### src/rtl/wb_stage_pkg.sv
// Shared definitions for the writeback stage: result-select and load-type codes,
// datapath width and the MEM/WB pipeline register layout.
package wb_stage_pkg;

    localparam int XLEN = 32;

    localparam logic [1:0] RES_SRC_ALU  = 2'b00;
    localparam logic [1:0] RES_SRC_LOAD = 2'b01;
    localparam logic [1:0] RES_SRC_PC4  = 2'b10;

    localparam logic [2:0] F3_LB  = 3'b000;
    localparam logic [2:0] F3_LH  = 3'b001;
    localparam logic [2:0] F3_LW  = 3'b010;
    localparam logic [2:0] F3_LBU = 3'b100;
    localparam logic [2:0] F3_LHU = 3'b101;

    typedef struct packed {
        logic            valid;
        logic            reg_write;
        logic [4:0]      rd;
        logic [1:0]      result_src;
        logic [2:0]      funct3;
        logic [XLEN-1:0] alu_result;
        logic [XLEN-1:0] read_data;
        logic [XLEN-1:0] pc_plus4;
    } mem_wb_t;

endpackage

### src/rtl/wb_stage_if.sv
// MEM->WB inputs, RF write port, forwarding tap and status of the writeback stage.
// The master side is whatever feeds the stage; the slave side is wb_stage itself.
interface wb_stage_if #(parameter int CNT_W = 64);

    logic                          stall_wb;
    logic                          flush_wb;
    logic                          mem_valid;
    logic                          mem_reg_write;
    logic [4:0]                    mem_rd;
    logic [1:0]                    mem_result_src;
    logic [2:0]                    mem_funct3;
    logic [wb_stage_pkg::XLEN-1:0] mem_alu_result;
    logic [wb_stage_pkg::XLEN-1:0] mem_read_data;
    logic [wb_stage_pkg::XLEN-1:0] mem_pc_plus4;

    logic                          rf_we;
    logic [4:0]                    rf_w_add;
    logic [wb_stage_pkg::XLEN-1:0] rf_w_data;
    logic                          fwd_valid;
    logic [4:0]                    fwd_rd;
    logic [wb_stage_pkg::XLEN-1:0] fwd_data;
    logic                          illegal_load;
    logic [CNT_W-1:0]              instret;

    modport master (
        output stall_wb, flush_wb, mem_valid, mem_reg_write, mem_rd, mem_result_src,
               mem_funct3, mem_alu_result, mem_read_data, mem_pc_plus4,
        input  rf_we, rf_w_add, rf_w_data, fwd_valid, fwd_rd, fwd_data, illegal_load, instret
    );

    modport slave (
        input  stall_wb, flush_wb, mem_valid, mem_reg_write, mem_rd, mem_result_src,
               mem_funct3, mem_alu_result, mem_read_data, mem_pc_plus4,
        output rf_we, rf_w_add, rf_w_data, fwd_valid, fwd_rd, fwd_data, illegal_load, instret
    );

endinterface

### src/rtl/wb_stage_load_ext.sv
// Load data extension: picks the byte/half out of the aligned memory word and
// sign- or zero-extends it. Reserved load types yield zero and raise illegal.
module wb_stage_load_ext
    import wb_stage_pkg::*;
(
    input  logic [XLEN-1:0] raw,
    input  logic [1:0]      off,
    input  logic [2:0]      funct3,
    output logic [XLEN-1:0] data,
    output logic            illegal
);

    logic [7:0]  byte_sel;
    logic [15:0] half_sel;

    // Lane selection; the low offset bit is irrelevant for halfwords.
    always_comb begin
        byte_sel = raw[7:0];
        case (off)
            2'd0: byte_sel = raw[7:0];
            2'd1: byte_sel = raw[15:8];
            2'd2: byte_sel = raw[23:16];
            2'd3: byte_sel = raw[31:24];
            default: byte_sel = raw[7:0];
        endcase
        half_sel = off[1] ? raw[31:16] : raw[15:0];
    end

    // Extension by load type.
    always_comb begin
        data    = '0;
        illegal = 1'b0;
        case (funct3)
            F3_LB:   data = {{24{byte_sel[7]}}, byte_sel};
            F3_LBU:  data = {24'd0, byte_sel};
            F3_LH:   data = {{16{half_sel[15]}}, half_sel};
            F3_LHU:  data = {16'd0, half_sel};
            F3_LW:   data = raw;
            default: illegal = 1'b1;
        endcase
    end

endmodule

### src/rtl/wb_stage.sv
// Writeback stage: MEM/WB pipeline register, result mux, RF write-port gating,
// forwarding tap and retired-instruction counter. Outputs depend only on the
// registered state so they settle well before the RF's negedge write.
module wb_stage
    import wb_stage_pkg::*;
#(
    parameter int CNT_W = 64
) (
    input  logic    clk,
    input  logic    rst_n,
    wb_stage_if.slave bus
);

    mem_wb_t          wb_q;
    logic [CNT_W-1:0] instret_q;
    logic [XLEN-1:0]  load_data;
    logic             load_illegal;
    logic [XLEN-1:0]  result;
    logic             we;

    // MEM/WB register: reset > flush (bubble) > stall (hold) > capture.
    always_ff @(posedge clk) begin
        if (!rst_n) begin
            wb_q <= '0;
        end else if (bus.flush_wb) begin
            wb_q <= '0;
        end else if (!bus.stall_wb) begin
            wb_q <= '{valid:      bus.mem_valid,
                      reg_write:  bus.mem_reg_write,
                      rd:         bus.mem_rd,
                      result_src: bus.mem_result_src,
                      funct3:     bus.mem_funct3,
                      alu_result: bus.mem_alu_result,
                      read_data:  bus.mem_read_data,
                      pc_plus4:   bus.mem_pc_plus4};
        end
    end

    // Count an instruction once, on the cycle it actually leaves WB.
    always_ff @(posedge clk) begin
        if (!rst_n) begin
            instret_q <= '0;
        end else if (wb_q.valid && !bus.stall_wb && !bus.flush_wb) begin
            instret_q <= instret_q + 1'b1;
        end
    end

    wb_stage_load_ext u_load_ext (
        .raw     (wb_q.read_data),
        .off     (wb_q.alu_result[1:0]),
        .funct3  (wb_q.funct3),
        .data    (load_data),
        .illegal (load_illegal)
    );

    // Result select; the reserved source code writes zero.
    always_comb begin
        result = '0;
        case (wb_q.result_src)
            RES_SRC_ALU:  result = wb_q.alu_result;
            RES_SRC_LOAD: result = load_data;
            RES_SRC_PC4:  result = wb_q.pc_plus4;
            default:      result = '0;
        endcase
    end

    // Write-port gating: x0 is never written, even if the RF would also drop it.
    always_comb begin
        we = wb_q.valid & wb_q.reg_write & (wb_q.rd != 5'd0);
    end

    assign bus.rf_we        = we;
    assign bus.rf_w_add     = wb_q.rd;
    assign bus.rf_w_data    = result;
    assign bus.fwd_valid    = we;
    assign bus.fwd_rd       = wb_q.rd;
    assign bus.fwd_data     = result;
    assign bus.illegal_load = wb_q.valid & (wb_q.result_src == RES_SRC_LOAD) & load_illegal;
    assign bus.instret      = instret_q;

endmodule

### src/flat_wrapper.sv
// flat-port wrapper written by rule: the top's interface ports become plain ports
module wb_stage_flat import wb_stage_pkg::*;
#(
    parameter int CNT_W = 64
)
  (clk, rst_n, bus_stall_wb, bus_flush_wb, bus_mem_valid, bus_mem_reg_write, bus_mem_rd, bus_mem_result_src, bus_mem_funct3, bus_mem_alu_result, bus_mem_read_data, bus_mem_pc_plus4, bus_rf_we, bus_rf_w_add, bus_rf_w_data, bus_fwd_valid, bus_fwd_rd, bus_fwd_data, bus_illegal_load, bus_instret);
  wb_stage_if #(.CNT_W(CNT_W)) bus_i ();
  input  logic clk;
  input  logic rst_n;
  input wire logic [$bits(bus_i.stall_wb)-1:0] bus_stall_wb;
  input wire logic [$bits(bus_i.flush_wb)-1:0] bus_flush_wb;
  input wire logic [$bits(bus_i.mem_valid)-1:0] bus_mem_valid;
  input wire logic [$bits(bus_i.mem_reg_write)-1:0] bus_mem_reg_write;
  input wire logic [$bits(bus_i.mem_rd)-1:0] bus_mem_rd;
  input wire logic [$bits(bus_i.mem_result_src)-1:0] bus_mem_result_src;
  input wire logic [$bits(bus_i.mem_funct3)-1:0] bus_mem_funct3;
  input wire logic [$bits(bus_i.mem_alu_result)-1:0] bus_mem_alu_result;
  input wire logic [$bits(bus_i.mem_read_data)-1:0] bus_mem_read_data;
  input wire logic [$bits(bus_i.mem_pc_plus4)-1:0] bus_mem_pc_plus4;
  output wire logic [$bits(bus_i.rf_we)-1:0] bus_rf_we;
  output wire logic [$bits(bus_i.rf_w_add)-1:0] bus_rf_w_add;
  output wire logic [$bits(bus_i.rf_w_data)-1:0] bus_rf_w_data;
  output wire logic [$bits(bus_i.fwd_valid)-1:0] bus_fwd_valid;
  output wire logic [$bits(bus_i.fwd_rd)-1:0] bus_fwd_rd;
  output wire logic [$bits(bus_i.fwd_data)-1:0] bus_fwd_data;
  output wire logic [$bits(bus_i.illegal_load)-1:0] bus_illegal_load;
  output wire logic [$bits(bus_i.instret)-1:0] bus_instret;
  assign bus_i.stall_wb = bus_stall_wb;
  assign bus_i.flush_wb = bus_flush_wb;
  assign bus_i.mem_valid = bus_mem_valid;
  assign bus_i.mem_reg_write = bus_mem_reg_write;
  assign bus_i.mem_rd = bus_mem_rd;
  assign bus_i.mem_result_src = bus_mem_result_src;
  assign bus_i.mem_funct3 = bus_mem_funct3;
  assign bus_i.mem_alu_result = bus_mem_alu_result;
  assign bus_i.mem_read_data = bus_mem_read_data;
  assign bus_i.mem_pc_plus4 = bus_mem_pc_plus4;
  assign bus_rf_we = bus_i.rf_we;
  assign bus_rf_w_add = bus_i.rf_w_add;
  assign bus_rf_w_data = bus_i.rf_w_data;
  assign bus_fwd_valid = bus_i.fwd_valid;
  assign bus_fwd_rd = bus_i.fwd_rd;
  assign bus_fwd_data = bus_i.fwd_data;
  assign bus_illegal_load = bus_i.illegal_load;
  assign bus_instret = bus_i.instret;
  wb_stage #(.CNT_W(CNT_W)) u_core (.clk(clk), .rst_n(rst_n), .bus(bus_i));
endmodule
### config.mk
export PLATFORM = ihp-sg13g2
export DESIGN_NAME = wb_stage_flat
export DESIGN_NICKNAME = d
export VERILOG_FILES = /design/src/rtl/wb_stage_pkg.sv /design/src/rtl/wb_stage_if.sv /design/src/rtl/wb_stage_load_ext.sv /design/src/rtl/wb_stage.sv /design/src/flat_wrapper.sv
export SDC_FILE = /design/constraint.sdc
export NUM_CORES = 1
export LEC_CHECK = 0
export ABC_CLOCK_PERIOD_IN_PS = 1800
export BUFFER_PORTS_ARGS = -buffer_cell sg13g2_buf_4
export CAP_MARGIN = 20
export CORE_MARGIN = 17
export CORE_UTILIZATION = 41
export CTS_CLUSTER_DIAMETER = 200
export DETAILED_ROUTE_END_ITERATION = 6
export SKIP_LAST_GASP = 1
export SLEW_MARGIN = 10
export SYNTH_ARGS = -nofsm -noshare
export SYNTH_HDL_FRONTEND = slang
export SYNTH_SLANG_ARGS = --single-unit
### constraint.sdc
create_clock -name clk -period 1.8 [get_ports clk]
set_input_delay 0.09 -clock clk [delete_from_list [all_inputs] [get_ports clk]]
set_output_delay 0.09 -clock clk [all_outputs]
set_load 0.1 [all_outputs]
**Yosys cells after proc, flatten, opt, wreduce, memory -nomap -nowiden**

Index checks and enable logic that the tools add are counted.

- Multiplexer cells: 5
- Equality and inequality tests: 9
- Bitwise operators: 5
- Add/subtract/negate cells: 1
- Reduce and logical (&&, ||, !) cells: 10

Operators with widths:

| kind | number |
|---|---|
| case mux 32 bit (5 select lines) | 1 |
| case mux 32 bit (3 select lines) | 1 |
| adder 64 x 1 -> 64 bit (second input constant) | 1 |
| case mux 8 bit (4 select lines) | 1 |
| two-way mux 16 bit | 1 |
| equality test 2 bit (second input constant) | 3 |
| equality test 3 bit (second input constant) | 2 |
| nonzero test 5 bit | 1 |
| OR reduction 5 bit | 1 |
| bitwise AND 1 bit | 4 |
| equality test 2 x 1 -> 1 bit (second input constant) | 2 |
| zero test 2 bit | 2 |
| equality test 3 x 1 -> 1 bit (second input constant) | 1 |
| equality test 3 x 2 -> 1 bit (second input constant) | 1 |
| zero test 3 bit | 1 |
| logical AND 1 bit | 2 |
| zero test 1 bit | 2 |
| OR reduction 2 bit | 1 |
| two-way mux 1 bit | 1 |
| NOT 1 bit | 1 |

- Output and inout port bits: 141
- Word-level logic and storage cells: 39
- Bits of input ports: 112
- Register bits: 172

**Longest topological paths before layout**

Gate-level depths: netlist of run 1.

- Word-level depth: 4
- Depth in mapped cells: 9
- Mapped depth without buffers: 5

**Cells and area by module**

From an unflattened synthesis of run 1, not the netlist that was laid out.

- Cells, all modules: 1153
- Area, all modules: 17330.8 sq um

By module, submodules not included:

| module | area each (sq um) | times used | cells each | sequential area each (sq um) |
|---|---|---|---|---|
| wb_stage | 16150.0 | 1 | 1035 | 8426.1 |
| wb_stage_load_ext | 1180.8 | 1 | 118 | 0.0 |

**Least setup slack after synthesis of run 1**

OpenSTA, ideal clock, no wires.

- Path kind: register to output
- Start point: register u_core.wb_q[65] (netlist bit)
- End point: output port bus_rf_w_data[20]
- Required time: 1.710 ns
- Cell stages (with the launch flop): 9
- Buffers on the path: 3
- Data arrival time: 2.256 ns
- Path slack: -0.546 ns
- Cell sequence: dfrbpq_1 buf_2 mux2_1 nor2_1 nor3_1 buf_1 a21oi_1 o21ai_1 buf_1

- Word-level cells in the longest chain between the ends: 4
- Elaborated cells on any way between the ends: 8
- Classes of those cells: eq/ne (3); mux (4); reduce/logical (1)

RTL lines:

| element | RTL line | RTL |
|---|---|---|
| start: declaration | wb_stage.sv:14 | `mem_wb_t wb_q;` |
| start signal: assignment | wb_stage.sv:28 | `wb_q <= '{valid: bus.mem_valid,` |
| equality test 2 bit (tied with other cells) | wb_stage_load_ext.sv:19 | `case (off)` |
| case mux 8 bit (4 select lines) | wb_stage_load_ext.sv:19 |  |
| case mux 32 bit (5 select lines) (*) | wb_stage_load_ext.sv:33 | `case (funct3)` |
| case mux 32 bit (3 select lines) (*) | wb_stage.sv:59 | `case (wb_q.result_src)` |
| end: declaration | flat_wrapper.sv:22 | `output wire logic [$bits(bus_i.rf_w_data)-1:0] bus_rf_w_data;` |

Mark *: on every way between the ends. The rest lies on a longest branch, timed or not.

**Final worst setup path of run 1**

- Start point: register u_core.wb_q[65] (netlist bit)
- End point: output port bus_rf_w_data[27]

Same word-level chain as after synthesis.

==> impl_metrics.csv, run 1 <==
group,metric,value,unit
status,outcome,"finished, violations left",
status,failed_checks,"max-fanout violations",
die,die_area,56200,um^2
run,max_cap_violations,0,
setup_path,crit_required,1.71,ns
power_and_ir_drop,swShare,0.1872,
timing,hold_violations,0,
global_route,grt_start_max_net_pins,17,
synthesis,synth_cells,1099,
route,drt_wl_total,42920,um
cts,cts-root-buf,"buf_8",
synthesis,ys_ff_latch,172,
route,drt-pass1-iter-count,5,
placement,io_buffer_count,252,
timing,relSlewSlack,0.8474,
synthesis,ys_types,31,
die,core,40580,um^2
setup_path,end_kind,"output port",
synthesis,yosysTopAreaCellShare,0.4985,
power_and_ir_drop,leakage,1151,nW
cts,cts_tree,"done",
global_route,antenna_found_initial,0,
route,via_count,9115,
setup_path,criticalPathCategory,"reg2out",
cells_and_area,nets,1794,
synthesis,yosys_warnings,1,
power_and_ir_drop,p_int,8.400,mW
route,wl_metal3,18350,um
synthesis,syn_avg_cell_area,15.38,um^2
power_and_ir_drop,clockPowerShare,0.383,
worst_hold_path,hold_path_class,"in2reg",
cells_and_area,diodes,0,
synthesis,seq_area_frac_synth,0.4985,
setup_path,crit_path_max_fanout,8,
timing,fmax,0.5811,GHz
die,n_tap_cell,0,
cts,path_clk_slew,0.03,ns
die,io_pins,253,
placement,dp_hpwl,32570,um
power_and_ir_drop,power.density,405.6,nW/um^2
cells_and_area,area_growth,50.77,%
timing,setup_violations,0,
power_and_ir_drop,comb_power_share,0.104,
route,top_layer,"Metal4",
route,via_per_inst,5.387,
synthesis,synth_top_area_cell,"dfrbpq_1",
cells_and_area,fin_area,25490,um^2
die,start_util,0.4166,
die,die_w,237.1,um
cells_and_area,fillCellCount,2073,
timing,setup_tns,0,ns
placement,gp_congestion,0.5391,
cts,cts_max_level,5,
timing,rsz0062_at_grt,"yes",
synthesis,synth_area_leaders,"dfrbpq_1, a21oi_1, nand2_1",
placement,postPlaceCellArea,21640,um^2
route,antenna_left,0,
route,wl_per_cell,25.37,um
cts,clockBufferDepth,3,
route,wl_metal2,23780,um
synthesis,syn-cell-area,16900,um^2
cts,numCtsBuffers,49,
timing,finalCritPeriodShare,0.9560,
global_route,grt_pass1_vias,9450,
timing,worst_clock_skew,0.009126,ns
global_route,gr-total-overflow,0,
route,drt_iter0_drc,524,
cts,clkSinkCount,172,
timing,fin_crit,1.721,ns
timing,drv_fanout,1,
power_and_ir_drop,pwr-share-seq,0.513,
die,num_rows,53,
global_route,grt_pass1_wl,65400,um
route,wl_metal4,790,um
cts,insertion_delay,0.37,ns
cells_and_area,drive_above_1_share,0.2134,
route,drc,0,
setup_path,cp.arrival,1.63,ns
global_route,grt_usage,0.09997,
power_and_ir_drop,power_switching,1.935,mW
power_and_ir_drop,vdd_ir_drop_max,8.638,mV
die,fp.dieH,237.1,um
setup_path,cp-start-kind,"flip-flop",
timing,final_max_slew_viol_count,0,
timing,tightest_slew,0.3827,ns
-- logic make-up after synthesis --
| group | after synthesis | share of synthesized area |
|---|---|---|
| compound gates | 284 | 0.1570 |
| xor+xnor | 24 | 0.02061 |
| buf+inv | 144 | 0.06451 |
| flops | 172 | 0.4985 |
| mux | 17 | 0.01825 |
| other cells | 1 | 0.0004293 |
| simple gates | 457 | 0.2408 |
-- cells in the mapped netlist (all sizes together) --
cell      n
a21oi   176
dfrbpq  172
nand2   143
buf     132
nand2b  113
o21ai    75
nor2     40
or3      34
nand3    31
nand4    27
nor2b    25
a22oi    24
mux2     17
and2     16
xor2     15
nor3     13
inv      12
xnor2     9
a21o      8
nor4      6
and4      4
and3      2
nand3b    2
a221oi    1
or2       1
tiehi     1
-- stage by stage --
| stage | hold WS (ns) | power [mW] | std cells | util | worst slack, ns |
|---|---|---|---|---|---|
| after floorplan | 0.2045 | 5.949 | 1270 | - | -0.2272 |
| after global placement | 0.2613 | 6.201 | 1498 | 0.5332 | 0.2326 |
| after detailed placement | 0.2626 | 6.206 | 1498 | 0.5332 | 0.2301 |
| after CTS | 0.003090 | 10.37 | 1681 | 0.6230 | -0.01985 |
| after global routing | 0.03843 | 10.64 | 1692 | 0.6281 | -0.01792 |
| final | 0.03774 | 10.34 | 1692 | 0.6281 | 0.07912 |
-- layout make-up --
type,count,area (um^2),share of cell area
multi-input cells,782,7448,0.2922
flip-flops and latches,172,8433,0.3309
clock buffers,49,1504,0.05902
clock inverters,12,65.32,0.002563
tie cells,172,1248,0.04898
repair buffers,493,6719,0.2636
inverters,12,68.95,0.002705
-- metal layers --
metal   vias up  global-route usage
Metal1     4840                   -
Metal2     4138              0.2570
Metal3      137              0.1522
Metal4        0            0.001627
Metal5        -                   0
-- cells in the final DEF, fill, tap and decap left out, types with 22 or more instances in the layout --
cell	count
dlygate4sd3_1	111
nor2_1	38
or3_1	34
nand4_1	27
a22oi_1	24
buf_1	94
buf_4	240
nand2b_1	112
buf_2	27
dfrbpq_1	168
inv_1	22
tiehi	172
nor2b_1	23
nand3_1	31
buf_8	54
o21ai_1	75
a21oi_1	172
nand2_1	143
-- critical path, stage by stage (launching register included) --
cell and delay [ns]:
dfrbpq_2 0.21, mux2_1 0.17, nor2b_1 0.05, nor3_2 0.14, buf_8 0.12, buf_2 0.09, a21oi_1 0.04, o21ai_1 0.18
buf_2 0.14, buf_8 0.11
-- flip-flops by register name, indices dropped and copies added (netlist names) --
signal              count
u_core.wb_q           103
u_core.bus.instret     64
u_core.bus.fwd_rd       5
-- power groups by stage --
stage	Combinational, mW	Clock, mW	Sequential [mW]
after floorplan	0.622	0	5.33
after global placement	0.857	0	5.34
after detailed placement	0.861	0	5.34
after CTS	1.05	4.02	5.30
after global routing	1.14	4.19	5.30
final	1.07	3.96	5.30
-- worst paths after layout --
check,from,endpoint,slack (ns),depth (start not counted)
worst min register to register,u_core.wb_q[75],u_core.wb_q[75],0.30,2
worst max-delay path,u_core.wb_q[65],bus_rf_w_data[27],0.08,9
worst max register to register,u_core.bus.instret[22],u_core.bus.instret[57],0.21,7
worst min-delay path,bus_stall_wb,u_core.wb_q[13],0.04,4
-- what timing repair did --
action | in CTS | in global routing
gates resized for setup | 22 | 25
hold buffers | 111 | 0
pin swaps | 8 | 8
endpoints found under the hold margin | 113 | 0
endpoints found under the setup margin | 53 | 60
setup buffers | 11 | 11
Note: power is estimated with default switching activity, not from simulation.
==> inputs of run 2 (changes only) <==
--- a/config.mk
+++ b/config.mk
@@ -8,10 +8,13 @@
 export ABC_CLOCK_PERIOD_IN_PS = 1800
 export BUFFER_PORTS_ARGS = -buffer_cell sg13g2_buf_4
 export CAP_MARGIN = 20
+export CELL_PAD_IN_SITES_DETAIL_PLACEMENT = 0
+export CELL_PAD_IN_SITES_GLOBAL_PLACEMENT = 2
 export CORE_MARGIN = 17
-export CORE_UTILIZATION = 41
+export CORE_UTILIZATION = 35
 export CTS_CLUSTER_DIAMETER = 200
 export DETAILED_ROUTE_END_ITERATION = 6
+export PLACE_DENSITY_LB_ADDON = 0.1
 export SKIP_LAST_GASP = 1
 export SLEW_MARGIN = 10
 export SYNTH_ARGS = -nofsm -noshare
==> run 2 against run 1 <==
  * The flow still finishes with violations (max-fanout violations)
  * Non-clock buffer count is 4 higher
  * Wire length is 1.7% higher
  * Highest routed layer is now Metal5
  * Register-to-register slack worse by 0.04 ns
  * Combinational power hardly changed
  * First-iteration DRC count is 21% lower
  * Sequential cell count stayed put
==> impl_metrics.csv, run 2 (synthesis results as in run 1) <==
group,metric,value,unit
run,max_cap_violations,0,
cells_and_area,finalNonFillerCells,1696,
placement,place_inst,1502,
route,via_per_inst,5.267,
worst_hold_path,hp-start,"bus_mem_pc_plus4[30]",
placement,dp_hpwl,33930,um
power_and_ir_drop,clockPowerShare,0.382,
timing,relSlewSlack,0.8545,
timing,setup_tns,0,ns
cells_and_area,drive_above_1_share,0.2099,
global_route,grt_start_max_net_pins,17,
global_route,gr-total-overflow,0,
setup_path,end_kind,"output port",
power_and_ir_drop,power.density,403.1,nW/um^2
timing,setup_violations,0,
die,core,47260,um^2
setup_path,r2r_slack,0.17,ns
die,io_pins,253,
cells_and_area,final_cell_mix,"buf_4, tiehi, a21oi_1",
timing,whs,0.2672,ns
route,drt-pass1-iter-count,4,
route,drt_iter0_drc,414,
route,wl_per_cell,25.73,um
worst_hold_path,hold_end,"u_core.wb_q[30]",
timing,worst_clock_skew,0.01861,ns
power_and_ir_drop,leakage,1543,nW
cts,cts-root-buf,"buf_8",
global_route,grt_pass1_wl,66010,um
cells_and_area,final_common_cell,"buf_4",
die,start_util,0.3577,
die,n_tap_cell,0,
cts,insertion_delay,0.38,ns
timing,tightest_slew,0.3647,ns
route,antenna_left,0,
setup_path,crit_path_max_fanout,8,
timing,fin_crit,1.711,ns
power_and_ir_drop,swShare,0.1864,
power_and_ir_drop,pwr-share-seq,0.512,
cts,numCtsBuffers,49,
placement,io_buffer_count,252,
setup_path,r2r-start,"u_core.bus.instret[14]",
cells_and_area,nets,1798,
timing,final_max_slew_viol_count,0,
cts,cts_max_level,5,
setup_path,cp-start-kind,"flip-flop",
power_and_ir_drop,power,10.34,mW
timing,finalCritPeriodShare,0.9507,
die,num_rows,57,
timing,hold_violations,0,
cts,clockBufferDepth,3,
power_and_ir_drop,comb_power_share,0.105,
cts,cts_tree,"done",
route,drt_wl_total,43630,um
cells_and_area,area_growth,51.81,%
die,fp.dieH,253.8,um
cells_and_area,largest_register,"u_core.wb_q",
timing,rsz0062_at_grt,"yes",
status,outcome,"finished, violations left",
global_route,grt_usage,0.08816,
placement,gp_congestion,0.5334,
status,failed_checks,"max-fanout violations",
worst_hold_path,hold_path_depth,4,
cts,path_clk_slew,0.03,ns
die,die_area,64400,um^2
setup_path,crit_required,1.71,ns
cells_and_area,fillCellCount,2705,
global_route,antenna_found_initial,0,
cells_and_area,diodes,0,
setup_path,ff2ff_path_depth,7,
route,via_count,8933,
cells_and_area,largest_reg_flops,103,
cts,clkSinkCount,172,
setup_path,cp.arrival,1.62,ns
power_and_ir_drop,power_switching,1.928,mW
setup_path,r2r_end,"u_core.bus.instret[23]",
setup_path,criticalPathCategory,"reg2out",
worst_hold_path,hold_path_class,"in2reg",
timing,drv_fanout,1,
global_route,grt_pass1_vias,9407,
power_and_ir_drop,vdd_ir_drop_max,8.189,mV
timing,fmax,0.5844,GHz
die,die_w,253.8,um
route,drc,0,
power_and_ir_drop,p_int,8.414,mW
run 2: worst max path at each step:
stage | from | endpoint | slack, ns | depth (start not counted)
finish | u_core.wb_q[65] | bus_rf_w_data[4] | 0.09 | 8
global route | u_core.wb_q[63] | bus_rf_w_data[20] | -0.01 | 8
CTS | u_core.wb_q[96] | bus_fwd_data[28] | -0.03 | 7
detailed placement | u_core.bus.instret[15] | u_core.bus.instret[23] | 0.17 | 6
global placement | u_core.bus.instret[21] | u_core.bus.instret[49] | 0.21 | 7
floorplan | u_core.wb_q[65] | bus_rf_w_data[20] | -0.23 | 8
run 2: layout make-up:
type                       instances  area (um^2)  share of cell area
clock buffer                      49         1504             0.05861
clock inverter                    12        65.32            0.002545
inverter                          12        67.13            0.002616
multi-input combinational        782         7474              0.2912
sequential                       172         8430              0.3285
tie                              172         1248             0.04864
timing repair buffer             497         6875              0.2679
run 2: power groups by stage:
stage / Sequential [mW] / Combinational [mW] / Clock, mW
2_1_floorplan: 5.33 / 0.622 / 0
3_3_place_gp: 5.34 / 0.868 / 0
3_5_place_dp: 5.34 / 0.869 / 0
4_1_cts: 5.30 / 1.05 / 4.04
5_1_grt: 5.30 / 1.16 / 4.24
6_report: 5.30 / 1.09 / 3.96
run 2: what timing repair did:
item                                    CTS  global route
gates resized for setup                  18            35
endpoints found under the setup margin   56            84
cloned                                    0             0
setup buffers                             7            14
endpoints found under the hold margin   109             3
hold buffers                            109             3
pin swaps                                 6            14
run 2: per-stage QoR:
stage	util	instance area, um^2	setup WS, ns
2_1_floorplan	-	18660	-0.2272
3_3_place_gp	0.4583	21660	0.2099
3_5_place_dp	0.4583	21660	0.1730
4_1_cts	0.5335	25210	-0.03093
5_1_grt	0.5430	25660	-0.01255
6_report	0.5430	25660	0.08876
run 2: per-layer routing:
metal,wire (um),GRT usage,vias up
Metal4,419,0,4
Metal3,19450,0.1416,89
Metal5,10,0,-
Metal2,23750,0.2190,3984
Metal1,-,-,4856
run 2: worst max-delay path, cell delays in order (launching register included):
cell and delay [ns]:
dfrbpq_2 0.22, buf_4 0.13, buf_4 0.12, mux2_1 0.12, nand2_1 0.05, a21oi_1 0.13
nor3_1 0.08, o21ai_1 0.17, buf_4 0.23
==> inputs of run 3 (changes only) <==
--- a/config.mk
+++ b/config.mk
@@ -15,6 +15,7 @@
 export CTS_CLUSTER_DIAMETER = 200
 export DETAILED_ROUTE_END_ITERATION = 6
 export PLACE_DENSITY_LB_ADDON = 0.1
+export REMOVE_ABC_BUFFERS = 1
 export SKIP_LAST_GASP = 1
 export SLEW_MARGIN = 10
 export SYNTH_ARGS = -nofsm -noshare
==> run 3 against run 2 <==
  * The flow still finishes with violations (max-fanout violations)
  * Via count down 0.16%
  * Final cell count up 0.77%
  * Worst hold slack worse by 0.25 ns
  * Sequential cell count unchanged
  * Design area down 0.20%
  * Total power up 0.23%
  * Clock-buffer cell count unchanged
  * Critical path depth up 1
  * Worst setup slack worse by 0.0042 ns
  * Clock skew down 0.013 ns
  * Sequential power about the same
  * Critical path type unchanged
  * Largest power group unchanged
==> impl_metrics.csv, run 3 (synthesis results as in run 1) <==
group,metric,value,unit
route,via_per_inst,5.219,
power_and_ir_drop,power_switching,1.963,mW
status,failed_checks,"max-fanout violations",
die,io_pins,253,
power_and_ir_drop,comb_power_share,0.103,
cts,cts_tree,"done",
cells_and_area,final_cell_mix,"buf_4, a21oi_1, tiehi",
power_and_ir_drop,clockPowerShare,0.386,
cells_and_area,drive_above_1_share,0.2130,
power_and_ir_drop,leakage,1546,nW
timing,finalCritPeriodShare,0.9530,
timing,final_max_slew_viol_count,0,
timing,fmax,0.5829,GHz
global_route,antenna_found_initial,0,
cts,cts_max_level,5,
die,start_util,0.3577,
route,drt_wl_total,42920,um
timing,worst_clock_skew,0.005767,ns
placement,place_ws,0.1829,ns
timing,drv_fanout,1,
timing,rsz0062_at_grt,"yes",
route,via_count,8919,
route,drc,0,
placement,gp_congestion,0.5530,
timing,layout_setup_ws,0.08451,ns
placement,dp_hpwl,33160,um
power_and_ir_drop,power.density,404.8,nW/um^2
die,die_w,253.8,um
placement,postPlaceCellArea,21720,um^2
global_route,grt_pass1_wl,65990,um
cts,clkSinkCount,172,
timing,hold_violations,0,
placement,io_buffer_count,252,
cts,clockBufferDepth,3,
setup_path,criticalPathCategory,"reg2out",
die,core,47260,um^2
global_route,grt_pass1_vias,9599,
timing,relSlewSlack,0.8600,
power_and_ir_drop,p_int,8.404,mW
power_and_ir_drop,pwr-share-seq,0.511,
setup_path,cp-start-kind,"flip-flop",
run,max_cap_violations,0,
timing,setup_violations,0,
status,outcome,"finished, violations left",
cts,numCtsBuffers,49,
cells_and_area,final_common_cell,"buf_4",
cells_and_area,fin_area,25610,um^2
die,fp.dieH,253.8,um
cells_and_area,largest_reg_flops,103,
die,n_tap_cell,0,
timing,fin_crit,1.715,ns
power_and_ir_drop,vdd_ir_drop_max,15.83,mV
worst_hold_path,hold_path_class,"in2reg",
global_route,grt_start_max_net_pins,17,
global_route,gr-total-overflow,0,
cells_and_area,finish.utilization,0.5419,
route,wl_per_cell,25.11,um
cells_and_area,nets,1811,
timing,tightest_slew,0.3511,ns
power_and_ir_drop,power,10.37,mW
route,drt-pass1-iter-count,4,
cts,insertion_delay,0.38,ns
setup_path,cp.arrival,1.63,ns
cts,cts-root-buf,"buf_8",
die,num_rows,57,
die,die_area,64400,um^2
cts,path_clk_slew,0.03,ns
setup_path,end_kind,"output port",
cells_and_area,largest_register,"u_core.wb_q",
cells_and_area,area_growth,51.50,%
power_and_ir_drop,swShare,0.1893,
setup_path,crit_path_max_fanout,8,
timing,whs,0.01930,ns
cells_and_area,diodes,0,
setup_path,crit_required,1.71,ns
route,antenna_left,0,
route,drt_iter0_drc,386,
global_route,grt_usage,0.08777,
[run 3: cell types whose count changed in the layout (fill, tap and decap cells not counted), moves of 4 or more]
cell,delta
buf_4,+14
buf_8,-13
buf_2,+12
dfrbpq_1,-4
dfrbpq_2,+4
[run 3: cell type report]
type | count | area [um^2]
fill | 2680 | 21650
sequential | 172 | 8437
multi-input combinational | 782 | 7435
timing repair buffer | 510 | 6853
clock buffer | 49 | 1504
tie | 172 | 1248
inverter | 12 | 67.13
clock inverter | 12 | 65.32
[run 3: per-layer routing]
metal   wire [um]  track usage  vias to the layer above  part of all wire
Metal5          0            0                        -                 0
Metal4        417     0.001275                        0            0.0097
Metal3      20200       0.1485                       65              0.47
Metal2      22300       0.2072                     3972              0.52
Metal1          -            -                     4882                 -
[run 3: worst max-delay path, stage by stage, from the launching register on]
cell and delay, ns:
dfrbpq_2 0.20, mux2_1 0.16, nor2b_1 0.04, nor3_1 0.10, buf_2 0.14, buf_4 0.14, a21oi_1 0.05, o21ai_1 0.18
buf_2 0.14, buf_8 0.11
[run 3: power by group through the flow]
stage	clock network, mW	logic [mW]	registers (mW)
2_1_floorplan	0	0.476	5.36
3_3_place_gp	0	0.870	5.34
3_5_place_dp	0	0.872	5.34
4_1_cts	4.07	1.05	5.29
5_1_grt	4.24	1.15	5.30
6_report	4.00	1.07	5.30
[run 3: final timing paths]
path | startpoint | to | slack (ns) | cells after the start
setup / recovery | u_core.wb_q[65] | bus_fwd_data[18] | 0.08 | 9
hold / removal | rst_n | u_core.wb_q[62] | 0.02 | 3
setup reg to reg | u_core.bus.instret[3] | u_core.bus.instret[48] | 0.16 | 7
hold reg to reg | u_core.wb_q[83] | u_core.wb_q[83] | 0.30 | 2
[run 3: through the flow]
stage	setup TNS, ns	std cells
finish	0	1709
floorplan	-63.69	1138
CTS	0	1695
global placement	0	1512
detailed placement	0	1512
global route	-0.1337	1709
[run 3: what timing repair did]
item,4_1_cts,5_1_grt
endpoints found under the hold margin,109,0
hold buffers,109,0
setup endpoints to repair,64,58
setup buffers,13,14
resized for setup,24,27
pin swaps,9,8
